## config.mk

```make
export PLATFORM = asap7
export DESIGN_NAME = morse_decoder_flat
export DESIGN_NICKNAME = d
export VERILOG_FILES = /design/src/rtl/morse_decoder_if.sv /design/src/rtl/morse_decoder.sv /design/src/flat_wrapper.sv
export SDC_FILE = /design/constraint.sdc
export NUM_CORES = 1
export LEC_CHECK = 0
export BUFFER_PORTS_ARGS = -buffer_cell BUFx2_ASAP7_75t_R
export CAP_MARGIN = 20
export CORE_MARGIN = 0.75
export CORE_UTILIZATION = 53
export CORNER = BC
export CTS_CLUSTER_DIAMETER = 50
export DETAILED_ROUTE_END_ITERATION = 8
export HOLD_SLACK_MARGIN = 2.0
export PLACE_DENSITY = 0.81
export REMOVE_ABC_BUFFERS = 1
export SETUP_SLACK_MARGIN = 2.0
export SYNTH_ARGS = -nofsm -noshare
export SYNTH_HDL_FRONTEND = slang
export SYNTH_SLANG_ARGS = --single-unit
export TNS_END_PERCENT = 5
```

## constraint.sdc

```tcl
# times in ps, capacitances in fF
create_clock -name CLOCK_50 -period 625 [get_ports CLOCK_50]
set_input_delay 0 -clock CLOCK_50 [delete_from_list [all_inputs] [get_ports CLOCK_50]]
set_output_delay 0 -clock CLOCK_50 [all_outputs]
set_load 2 [all_outputs]
```

## src/rtl/morse_decoder_if.sv

```systemverilog
// Morse line in, decoded letter/status out; master drives the line, slave is the decoder.
interface morse_decoder_if;
  logic       morse_in;
  logic [2:0] letter;
  logic       valid;
  logic       err;
  logic [3:0] LEDR;

  modport master (output morse_in, input letter, valid, err, LEDR);
  modport slave  (input morse_in, output letter, valid, err, LEDR);
endinterface

```

## src/rtl/morse_decoder.sv

```systemverilog
// Morse decoder for letters A..H, runs timed in UNIT_CYC clocks; `define MORSE_DEC_ERR_EN drives err.
// valid lands 2*UNIT_CYC+3 clocks after the last mark falls; no backpressure, valid/err are 1-cycle pulses.
module morse_decoder #(
  parameter int unsigned UNIT_CYC = 33554432
) (
  input  logic           CLOCK_50,
  input  logic [1:0]     KEY,
  morse_decoder_if.slave bus
);

`ifdef MORSE_DEC_ERR_EN
  localparam bit ERR_EN = 1'b1;
`else
  localparam bit ERR_EN = 1'b0;
`endif

  localparam logic [27:0] HALF = 28'(UNIT_CYC / 2);
  localparam logic [27:0] TWO  = 28'(2 * UNIT_CYC);
  localparam logic [27:0] FOUR = 28'(4 * UNIT_CYC);

  typedef enum logic [1:0] {IDLE, MARK, SPACE, DRAIN} state_t;

  state_t      r_state, w_state_n;
  logic        r_s1, r_s, r_s_prev;
  logic [27:0] r_run;
  logic [3:0]  r_sym, w_sym_n;
  logic [2:0]  r_nsym, w_nsym_n;
  logic [2:0]  r_letter, w_dec_code;
  logic        r_valid, r_err, r_hold;
  logic        w_dec_vld, w_err_evt, w_dec_hit;

  // r_run is the length of the run that s had in the previous cycle
  always_ff @(posedge CLOCK_50) begin
    if (!KEY[0]) begin
      r_s1     <= 1'b0;
      r_s      <= 1'b0;
      r_s_prev <= 1'b0;
      r_run    <= '0;
    end else begin
      r_s1     <= bus.morse_in;
      r_s      <= r_s1;
      r_s_prev <= r_s;
      if (r_s != r_s_prev)
        r_run <= 28'd1;
      else if (r_run != '1)
        r_run <= r_run + 28'd1;
    end
  end

  always_comb begin
    w_dec_hit  = 1'b1;
    w_dec_code = 3'd0;
    case ({r_nsym, r_sym})
      {3'd2, 4'b0001}: w_dec_code = 3'd0;
      {3'd4, 4'b1000}: w_dec_code = 3'd1;
      {3'd4, 4'b1010}: w_dec_code = 3'd2;
      {3'd3, 4'b0100}: w_dec_code = 3'd3;
      {3'd1, 4'b0000}: w_dec_code = 3'd4;
      {3'd4, 4'b0010}: w_dec_code = 3'd5;
      {3'd3, 4'b0110}: w_dec_code = 3'd6;
      {3'd4, 4'b0000}: w_dec_code = 3'd7;
      default:         w_dec_hit  = 1'b0;
    endcase
  end

  always_comb begin
    w_state_n = r_state;
    w_sym_n   = r_sym;
    w_nsym_n  = r_nsym;
    w_dec_vld = 1'b0;
    w_err_evt = 1'b0;
    unique case (r_state)
      IDLE: if (r_s) w_state_n = MARK;
      MARK: if (!r_s) begin
        if (r_run < HALF) begin
          w_state_n = (r_nsym == 3'd0) ? IDLE : SPACE;
        end else if (r_run > FOUR || r_nsym == 3'd4) begin
          w_state_n = DRAIN;
          w_err_evt = 1'b1;
        end else begin
          w_sym_n   = {r_sym[2:0], (r_run >= TWO)};
          w_nsym_n  = r_nsym + 3'd1;
          w_state_n = SPACE;
        end
      end
      // the letter gap completing takes priority over a mark that starts right at its end
      SPACE: if (r_run == TWO) begin
        w_state_n = IDLE;
        w_dec_vld = w_dec_hit;
        w_err_evt = !w_dec_hit;
      end else if (r_s) begin
        w_state_n = MARK;
      end
      DRAIN: if (!r_s_prev && r_run >= TWO) w_state_n = IDLE;
      default: w_state_n = IDLE;
    endcase
    if (w_state_n == IDLE) begin
      w_sym_n  = '0;
      w_nsym_n = '0;
    end
  end

  always_ff @(posedge CLOCK_50) begin
    if (!KEY[0]) begin
      r_state  <= IDLE;
      r_sym    <= '0;
      r_nsym   <= '0;
      r_letter <= '0;
      r_valid  <= 1'b0;
      r_err    <= 1'b0;
      r_hold   <= 1'b0;
    end else begin
      r_state <= w_state_n;
      r_sym   <= w_sym_n;
      r_nsym  <= w_nsym_n;
      r_valid <= w_dec_vld;
      r_err   <= w_err_evt & ERR_EN;
      if (w_dec_vld)
        r_letter <= w_dec_code;
      if (w_dec_vld)
        r_hold <= 1'b1;
      else if (!KEY[1])
        r_hold <= 1'b0;
    end
  end

  assign bus.letter = r_letter;
  assign bus.valid  = r_valid;
  assign bus.err    = r_err;
  assign bus.LEDR   = {r_hold, r_letter};

endmodule

```

## src/flat_wrapper.sv

```systemverilog
// flat-port wrapper written by rule: the top's interface ports become plain ports
module morse_decoder_flat 
#(
  parameter int unsigned UNIT_CYC = 33554432
)
  (CLOCK_50, KEY, bus_morse_in, bus_letter, bus_valid, bus_err, bus_LEDR);
  morse_decoder_if bus_i ();
  input  logic CLOCK_50;
  input  logic [1:0] KEY;
  input wire logic [$bits(bus_i.morse_in)-1:0] bus_morse_in;
  output wire logic [$bits(bus_i.letter)-1:0] bus_letter;
  output wire logic [$bits(bus_i.valid)-1:0] bus_valid;
  output wire logic [$bits(bus_i.err)-1:0] bus_err;
  output wire logic [$bits(bus_i.LEDR)-1:0] bus_LEDR;
  assign bus_i.morse_in = bus_morse_in;
  assign bus_letter = bus_i.letter;
  assign bus_valid = bus_i.valid;
  assign bus_err = bus_i.err;
  assign bus_LEDR = bus_i.LEDR;
  morse_decoder #(.UNIT_CYC(UNIT_CYC)) u_core (.CLOCK_50(CLOCK_50), .KEY(KEY), .bus(bus_i));
endmodule
```

==> results of run 1 <==
-- kinds of logic after synthesis --
| group | Yosys count |
|---|---|
| other cells | 1 |
| xor+xnor | 10 |
| flops | 45 |
| buf+inv | 39 |
| simple gates | 112 |
| compound gates | 58 |
-- report_power, final --
group	leakage, uW	internal, uW	switching, uW
logic	0.0165	4.89	5.39
clock network	0.000805	34.7	39.0
registers	0.00740	109	1.37
-- flip-flops by register name, summed over array words and instances, names as in the netlist --
register           count
u_core.r_s1            1
u_core.r_nsym          3
u_core.r_hold          1
u_core.r_sym           4
u_core.bus.letter      3
u_core.r_state         2
u_core.r_s_prev        1
u_core.r_run          28
u_core.bus.valid       1
u_core.r_s             1
-- cell type report --
cell class | count | share of cell area
multi-input combinational | 180 | 0.5111
sequential | 45 | 0.3490
tap | 58 | 0.04498
timing repair buffer | 20 | 0.03877
inverter | 25 | 0.02908
clock buffer | 6 | 0.02133
clock inverter | 2 | 0.004653
tie | 1 | 0.001163
-- how the worst min path moves through the flow --
stage            startpoint                   end  slack, ps  cells past startpoint
2_1_floorplan        KEY[0]      u_core.bus.valid       -0.5                      1
3_3_place_gp   bus_morse_in           u_core.r_s1         14                      2
3_5_place_dp   bus_morse_in           u_core.r_s1         14                      2
4_1_cts              KEY[0]  u_core.bus.letter[2]          4                      3
5_1_grt              KEY[0]           u_core.r_s1          5                      4
6_report             KEY[0]           u_core.r_s1          5                      4
-- tightest hold or removal path: cells and delay by family --
kind	cells	cell delay, ps
buffers and inverters	3	42
AND/OR/NAND/NOR	1	19
-- stage by stage --
step                area (um^2)  instances  utilization  power, uW
floorplan                 33.48        251            -      121.8
global placement          35.97        320       0.5709      123.5
detailed placement        35.97        320       0.5709      123.7
CTS                       37.60        337       0.5969      195.4
global route              37.60        337       0.5969      198.4
finish                    37.60        337       0.5969      194.3
-- layout by cell type, fill, tap and decap left out, drive strengths merged --
master	count
OR3	12
AOI21	1
BUF	26
OA211	13
AO221	3
TIELO	1
OAI21	9
OR4	6
AND4	11
NOR3	2
AND5	8
OR5	3
AO21	16
OA22	1
XOR2	6
OA21	8
AND3	24
INV	27
NAND2	15
AND2	19
AOI211	2
DFFHQN	45
OA221	4
OR2	6
XNOR2	4
OAI22	1
NOR2	6
-- routing by layer --
| metal | vias to the layer above | routed length [um] | track usage |
|---|---|---|---|
| M1 | 973 | - | - |
| M2 | 1315 | 245 | 0.1992 |
| M3 | 135 | 258 | 0.1417 |
| M4 | 4 | 49 | 0.01919 |
| M5 | 0 | 8 | 0.02005 |
| M6 | 0 | 0 | 0 |
| M7 | - | 0 | 0 |
==> summary.md, run 1 <==
| Metric | Value |
|---|---|
| Floorplan row count | `29` |
| Worst r2r src | `u_core.r_run[9]` |
| GRT Util Overall | `0.07774` |
| CTS sink cnt | `45` |
| Worst VDD drop | `1.746 mV` |
| Synth warn | `1` |
| Number of port buffers | `11` |
| CTS tree | `done` |
| Post-synthesis xor/xnor area fraction | `0.04630` |
| Cell family with most CP delay | `simple AND/OR/NAND/NOR gates` |
| Worst path slowest cell | `DFFHQNx1` |
| DRT Pass-1 Iters | `3` |
| Later-pin clock latency in the skew report | `43 ps` |
| Pwr Density | `5167 nW/um^2` |
| Fmax achieved | `3487 MHz` |
| TritonCTS Buffers | `5` |
| Area delta synth->final | `8.544%` |
| Max Root-Sink Buffers | `2` |
| WP buf/inv | `0` |
| RSZ-0062 raised after global routing | `no` |
| Post-DP HPWL | `403.8 um` |
| Syn Inst Count | `265` |
| Hold Buf Count CTS | `9` |
| Slew of the pin with the lowest slew margin | `71.04 ps` |
| Relative slew slack | `0.7780` |
| Crit Path Class | `register to register` |
| Leading area contributor after synthesis | `DFFHQNx1` |
| Prevailing post-synth register cell | `DFFHQNx1` |
| #FFs+latches synth | `45` |
| Post-synthesis compound-gate area fraction | `0.1995` |
| Count leader, synth | `DFFHQNx1` |
| Number of routed nets with antenna violations | `0` |
| Initial core utilization | `0.5499` |
| Diodes inserted | `0` |
| Seq/Total Area, Yosys | `0.3788` |
| Final hold violation count | `0` |
| Post-CTS sizing | `0` |
| CORE AREA | `63.00 um^2` |
| Post-CTS Setup Bufs | `0` |
| Worst Hold Class | `input pin to register` |
| Clock-pin transition on the worst setup and hold timing paths | `32 ps` |
| Worst EP required | `666 ps` |
| Max-cap viol count | `0` |
| Setup ws final | `338.2 ps` |
| Synthesized area | `34.64 um^2` |
| Root cell of the clock tree | `BUFx2` |
| Drt via density | `7.202` |
| Final Critical Period | `286.8 ps` |
| Adder-cell share of the synthesized area | `0` |
| Simple-Gate Fraction of Synth Area | `0.3089` |
| Slew Limit Fails | `0` |
| Die area | `91.85 um^2` |
| Die height | `9.584 um` |
| Crit Path Max Fanout | `8` |
| Global-route wire length before repair | `918 um` |
| Unique masters post-synth | `30` |
| CP Depth | `7` |
| Async SR Flop Fraction | `0` |
| Proportion of netlist area held by the largest area contributor | `0.3788` |
| Crit path DAT | `328 ps` |
| Remaining Overflow, GRT | `0` |
| Final critical-path share of the clock period | `0.4589` |
| Post-Route Setup TNS | `0 ps` |
| Reg2Reg Capture Point | `u_core.r_sym[2]` |
| Reg area | `13.12 um^2` |
| Leakage | `0.02467 uW` |
| Reg2Reg Depth | `7` |
| Flop2flop setup slack | `338 ps` |
| Vias | `2,427` |
| Post-synth top cells | `45 x DFFHQNx1, 25 x INVx1, 24 x AND3x1` |
| Worst hold slack | `4.739 ps` |
| Largest family of logic cells by synthesized area | `simple AND/OR/NAND/NOR gates` |
| DRC | `0` |
| Vias in the first global route | `2,103` |
| Startpoint Class | `register` |
| Setup violations, final | `0` |
| H-tree Lvls | `2` |
| Multi-input gate area | `19.22 um^2` |
| Initial drt markers | `46` |
| Crit path cell chain | `OR4x1 > OR5x1 > OR3x2 > OA21x2 > OR2x2 > AO221x1 > OA221x2` |
| Die W | `9.584 um` |
| DR WL/cell | `1.668 um` |
| Final WL | `562 um` |
| Pin count of the biggest net entering global routing | `28` |
| Synth area leaders | `DFFHQNx1 38%, AND3x1 6.1%, AND2x2 4.8%` |
| Pre-CTS setup slack | `339.7 ps` |
| Setup crit end kind | `register` |
| Nets@finish | `282` |
| Critical Path End | `u_core.r_sym[2]` |
| IO Count | `13` |
| Worst path max stage delay | `55 ps` |
| Setup Skew | `4.801 ps` |
| Status | `finished clean` |
| Fill count | `337` |
| GP Congestion | `0.5846` |
| CP startpoint | `u_core.r_run[9]` |
| Share of cells above drive strength 1 | `0.3262` |
| Syn_area_per_cell | `0.1307 um^2` |
No activity file was read; power rests on OpenSTA's default activity.
==> run 2, diff against run 1 <==
Settings changed: PLACE_DENSITY 0.81 to 0.83.
Clock period 625 ps to 250 ps, I/O delays scaled along.
==> summary.md, run 2 (synthesis gave the netlist of run 1 again) <==
| Metric | Value |
|---|---|
| Final critical-path share of the clock period | `0.9960` |
| RSZ-0062 raised after global routing | `yes` |
| GRT Util Overall | `0.08495` |
| Final Critical Period | `249.0 ps` |
| Worst Hold Class | `input pin to register` |
| Area delta synth->final | `18.10%` |
| Max reg flops | `28` |
| CORE AREA | `63.00 um^2` |
| Setup ws final | `1.009 ps` |
| Total power | `438.7 uW` |
| Remaining Overflow, GRT | `0` |
| GP Congestion | `0.6072` |
| Number of port buffers | `11` |
| Die area | `91.85 um^2` |
| Initial drt markers | `63` |
| Max-cap viol count | `0` |
| Placed cell area | `38.83 um^2` |
| Root cell of the clock tree | `BUFx2` |
| Crit path DAT | `281 ps` |
| Cell family with most CP delay | `simple AND/OR/NAND/NOR gates` |
| WP buf/inv | `2` |
| Worst EP required | `282 ps` |
| TritonCTS Buffers | `5` |
| Nets@finish | `321` |
| Biggest register | `u_core.r_run` |
| Die W | `9.584 um` |
| Highest Signal Layer | `M5` |
| Diodes inserted | `0` |
| Setup Skew | `5.178 ps` |
| CTS sink cnt | `45` |
| Wl on M2 | `247 um` |
| Final instance area | `40.91 um^2` |
| Status | `finished clean` |
| DRC | `0` |
| Max Root-Sink Buffers | `2` |
| IO Count | `13` |
| Later-pin clock latency in the skew report | `42 ps` |
| Leading cell type in the layout, fill and taps excluded | `DFFHQNx1` |
| DR WL/cell | `1.590 um` |
| Clock-pin transition on the worst setup and hold timing paths | `31 ps` |
| Pwr Density | `10,720 nW/um^2` |
| DR WL M3 | `284 um` |
| Vias | `2,592` |
| Floorplan row count | `29` |
| Number of routed nets with antenna violations | `0` |
| Fmax achieved | `4016 MHz` |
| Share of cells above drive strength 1 | `0.4151` |
| Worst path max stage delay | `42 ps` |
| Vias in the first global route | `2,277` |
| Global-route wire length before repair | `988 um` |
| Worst path slowest cell | `DFFHQNx1` |
| Slew Limit Fails | `0` |
| Post-DP HPWL | `446.6 um` |
| Relative slew slack | `0.7869` |
| Placed Instances | `352` |
| Most frequent cells in the layout | `45 x DFFHQNx1, 40 x BUFx3, 25 x INVx1` |
| Worst VDD drop | `2.725 mV` |
| Crit Path Max Fanout | `11` |
| CTS tree | `done` |
| Final WL | `598 um` |
| Setup crit end kind | `register` |
| Startpoint Class | `register` |
| Drt via density | `6.894` |
| Pin count of the biggest net entering global routing | `28` |
| Initial core utilization | `0.5499` |
| Slew of the pin with the lowest slew margin | `68.20 ps` |
| Fill count | `327` |
| Routed length on M4 | `55 um` |
| Leakage | `0.03028 uW` |
| Setup violations, final | `0` |
| Final hold violation count | `0` |
| Final cell count without fillers | `376` |
| H-tree Lvls | `2` |
| Crit path cell chain | `OR4x1 > OR5x1 > OR3x2 > OA21x2 > BUFx3 > OAI22x1 > BUFx6f > AND3x1 > OA22x2` |
| DRT Pass-1 Iters | `4` |
| Top Registers | `u_core.r_run x28, u_core.r_sym x4` |
| Crit Path Class | `register to register` |
| Die height | `9.584 um` |
| Pre-CTS setup slack | `-12.20 ps` |
run 2: stage by stage:
stage,util,setup TNS (ps),hold slack (ps)
2_1_floorplan,-,-179.1,-0.5375
3_3_place_gp,0.6163,-57.12,13.83
3_5_place_dp,0.6163,-66.76,13.80
4_1_cts,0.6399,-2.509,3.042
5_1_grt,0.6494,-12.10,2.024
6_report,0.6494,0,4.601
run 2: tightest hold or removal path: cells and delay by family:
family / cells / cell delay [ps]
AND/OR/NAND/NOR: 1 / 12
buffers and inverters: 4 / 46
run 2: routing by layer:
| metal | GRT usage | vias to the layer above |
|---|---|---|
| M6 | 0 | 0 |
| M3 | 0.1592 | 153 |
| M7 | 0 | - |
| M2 | 0.2127 | 1379 |
| M5 | 0.02864 | 0 |
| M1 | - | 1051 |
| M4 | 0.01462 | 9 |
run 2: where the power goes:
part | leakage, uW | total [uW] | switching (uW) | internal, uW
Sequential | 0.00740 | 274 | 2.02 | 272
Clock | 0.000397 | 133 | 89.2 | 44.1
Combinational | 0.0225 | 31.2 | 15.8 | 15.4
run 2: cell type report:
cell class                 instances  area (um^2)  area share
inverter                          25        1.094     0.02673
tap                               58        1.691     0.04134
timing repair buffer              59        4.957      0.1212
clock inverter                     1      0.07290    0.001782
multi-input combinational        180        19.38      0.4736
sequential                        45        13.12      0.3207
tie                                1      0.04374    0.001069
clock buffer                       7       0.5540     0.01354
run 2: what timing repair did:
action	in CTS	in global routing
hold buffers	8	0
setup buffers	3	5
pin swaps	3	8
resized for setup	1	3
setup endpoints to repair	7	7
hold endpoints to repair	9	0
run 2: worst paths after layout:
path	start	endpoint	slack, ps	depth (start not counted)
max	u_core.r_run[12]	u_core.r_nsym[2]	1	9
min reg2reg	u_core.r_s1	u_core.r_s	43	2
min	bus_morse_in	u_core.r_s1	5	5
max reg2reg	u_core.r_run[12]	u_core.r_nsym[2]	1	9
==> run 3, diff against run 2 <==
Settings changed: CTS_BUF_LIST set to BUFx4_ASAP7_75t_R, SLEW_MARGIN set to 20.
==> summary.md, run 3 (synthesis gave the netlist of run 1 again) <==
| Metric | Value |
|---|---|
| Number of routed nets with antenna violations | `0` |
| Setup Skew | `3.535 ps` |
| Global-route wire length before repair | `1.004 mm` |
| Pin count of the biggest net entering global routing | `28` |
| Final WL | `602 um` |
| DRT Pass-1 Iters | `4` |
| Slew of the pin with the lowest slew margin | `70.60 ps` |
| M3 usage | `0.1652` |
| CORE AREA | `63.00 um^2` |
| Busiest layer in global routing | `M2` |
| CTS tree | `done` |
| Vias in the first global route | `2,306` |
| GRT Util Overall | `0.08624` |
| RSZ-0062 raised after global routing | `yes` |
| Slew Limit Fails | `0` |
| Vias | `2,632` |
| Area delta synth->final | `18.14%` |
| Max reg flops | `28` |
| Initial drt markers | `83` |
| DR WL M3 | `285 um` |
| Setup ws final | `3.683 ps` |
| Fmax achieved | `4060 MHz` |
| Die height | `9.584 um` |
| Share of cells above drive strength 1 | `0.4132` |
| Final Critical Period | `246.3 ps` |
| DRC | `0` |
| TritonCTS Buffers | `5` |
| Pre-CTS setup slack | `-12.20 ps` |
| M2 usage in global routing | `0.2136` |
| Clock-pin transition on the worst setup and hold timing paths | `20 ps` |
| Max Root-Sink Buffers | `2` |
| Nets@finish | `320` |
| M4 global-route usage | `0.01462` |
| Multi-input gate area | `19.38 um^2` |
| Biggest register | `u_core.r_run` |
| Crit Path Max Fanout | `6` |
| Wl on M2 | `245 um` |
| Routed length on M4 | `59 um` |
| Number of port buffers | `11` |
| Leakage | `0.03029 uW` |
| Startpoint Class | `register` |
| Later-pin clock latency in the skew report | `43 ps` |
| Post-DP HPWL | `446.6 um` |
| CTS sink cnt | `45` |
| Remaining Overflow, GRT | `0` |
| Final hold violation count | `0` |
| Pwr Density | `11,140 nW/um^2` |
| Floorplan row count | `29` |
| Final critical-path share of the clock period | `0.9853` |
| Drt via density | `7.019` |
| Crit Path Class | `register to register` |
| Worst VDD drop | `3.528 mV` |
| Die W | `9.584 um` |
| Diodes inserted | `0` |
| DR WL/cell | `1.605 um` |
| Most frequent cells in the layout | `45 x DFFHQNx1, 38 x BUFx3, 25 x INVx1` |
| Status | `finished clean` |
| Max-cap viol count | `0` |
| Crit path DAT | `281 ps` |
| Final instance area | `40.93 um^2` |
| Fill count | `323` |
| GP Congestion | `0.6072` |
| Top Registers | `u_core.r_run x28, u_core.r_sym x4` |
| Worst EP required | `285 ps` |
| IO Count | `13` |
| H-tree Lvls | `2` |
| Placed cell area | `38.83 um^2` |
| Die area | `91.85 um^2` |
| Root cell of the clock tree | `BUFx4` |
| Setup crit end kind | `register` |
| Leading cell type in the layout, fill and taps excluded | `DFFHQNx1` |
| Relative slew slack | `0.7794` |
| Setup violations, final | `0` |
| Initial core utilization | `0.5499` |
| Reg area | `13.12 um^2` |
| Worst Hold Class | `input pin to register` |
[run 3: cell count changes in the layout (fill, tap and decap cells not counted), sizes merged]
cell / before / now
INV: 26 / 27
BUF: 66 / 64
[run 3: where the power goes]
part	internal [uW]	switching [uW]	total, uW
Sequential	272	2.01	274
Combinational	15.3	15.8	31.2
Clock	61.0	89.6	151
Total	349	107	456
[run 3: through the flow]
stage	hold slack [ps]	util	std cells	total power [uW]	setup TNS [ps]
6_report	3.535	0.6496	375	456.1	0
5_1_grt	2.116	0.6496	375	466.6	-4.975
4_1_cts	2.481	0.6418	371	456.9	0
3_5_place_dp	13.80	0.6163	352	312.9	-66.76
3_3_place_gp	13.83	0.6163	352	312.7	-57.12
2_1_floorplan	-0.5375	-	251	304.5	-179.1
[run 3: repair_timing]
action	4_1_cts	5_1_grt
cloned	1	0
hold buffers	8	0
hold endpoints to repair	9	0
gates resized for setup	2	2
pin swaps	3	6
setup buffers	2	4
endpoints found under the setup margin	7	7
[run 3: routing by layer]
layer | vias to the layer above | share of wire
M1 | 1049 | -
M2 | 1409 | 0.41
M3 | 165 | 0.47
M4 | 9 | 0.098
M5 | 0 | 0.018
M6 | 0 | 0
M7 | - | 0
[run 3: worst paths after layout]
| path | from | cells past startpoint | slack, ps | to |
|---|---|---|---|---|
| worst max-delay path | u_core.r_run[12] | 9 | 4 | u_core.r_nsym[2] |
| worst min-delay path | bus_morse_in | 5 | 4 | u_core.r_s1 |
| worst max register to register | u_core.r_run[12] | 9 | 4 | u_core.r_nsym[2] |
| worst min register to register | u_core.r_s1 | 2 | 42 | u_core.r_s |
[run 3: cell type report]
type                            instances  share of cell area
Sequential cell                        45              0.3206
Inverter                               25             0.02672
Tap cell                               58             0.04133
Clock buffer                            6             0.01496
Multi-Input combinational cell        180              0.4735
Tie cell                                1            0.001069
Timing Repair Buffer                   58              0.1186
Clock inverter                          2            0.003206
[run 3: critical path: stages, from the launching register on]
cell and delay [ps]:
DFFHQNx1 40, OR4x1 31, OR5x1 39, OR3x2 28, OA21x2 19, BUFx3 14, OAI22x1 14, BUFx6f 17
AND3x1 18, OA22x2 16
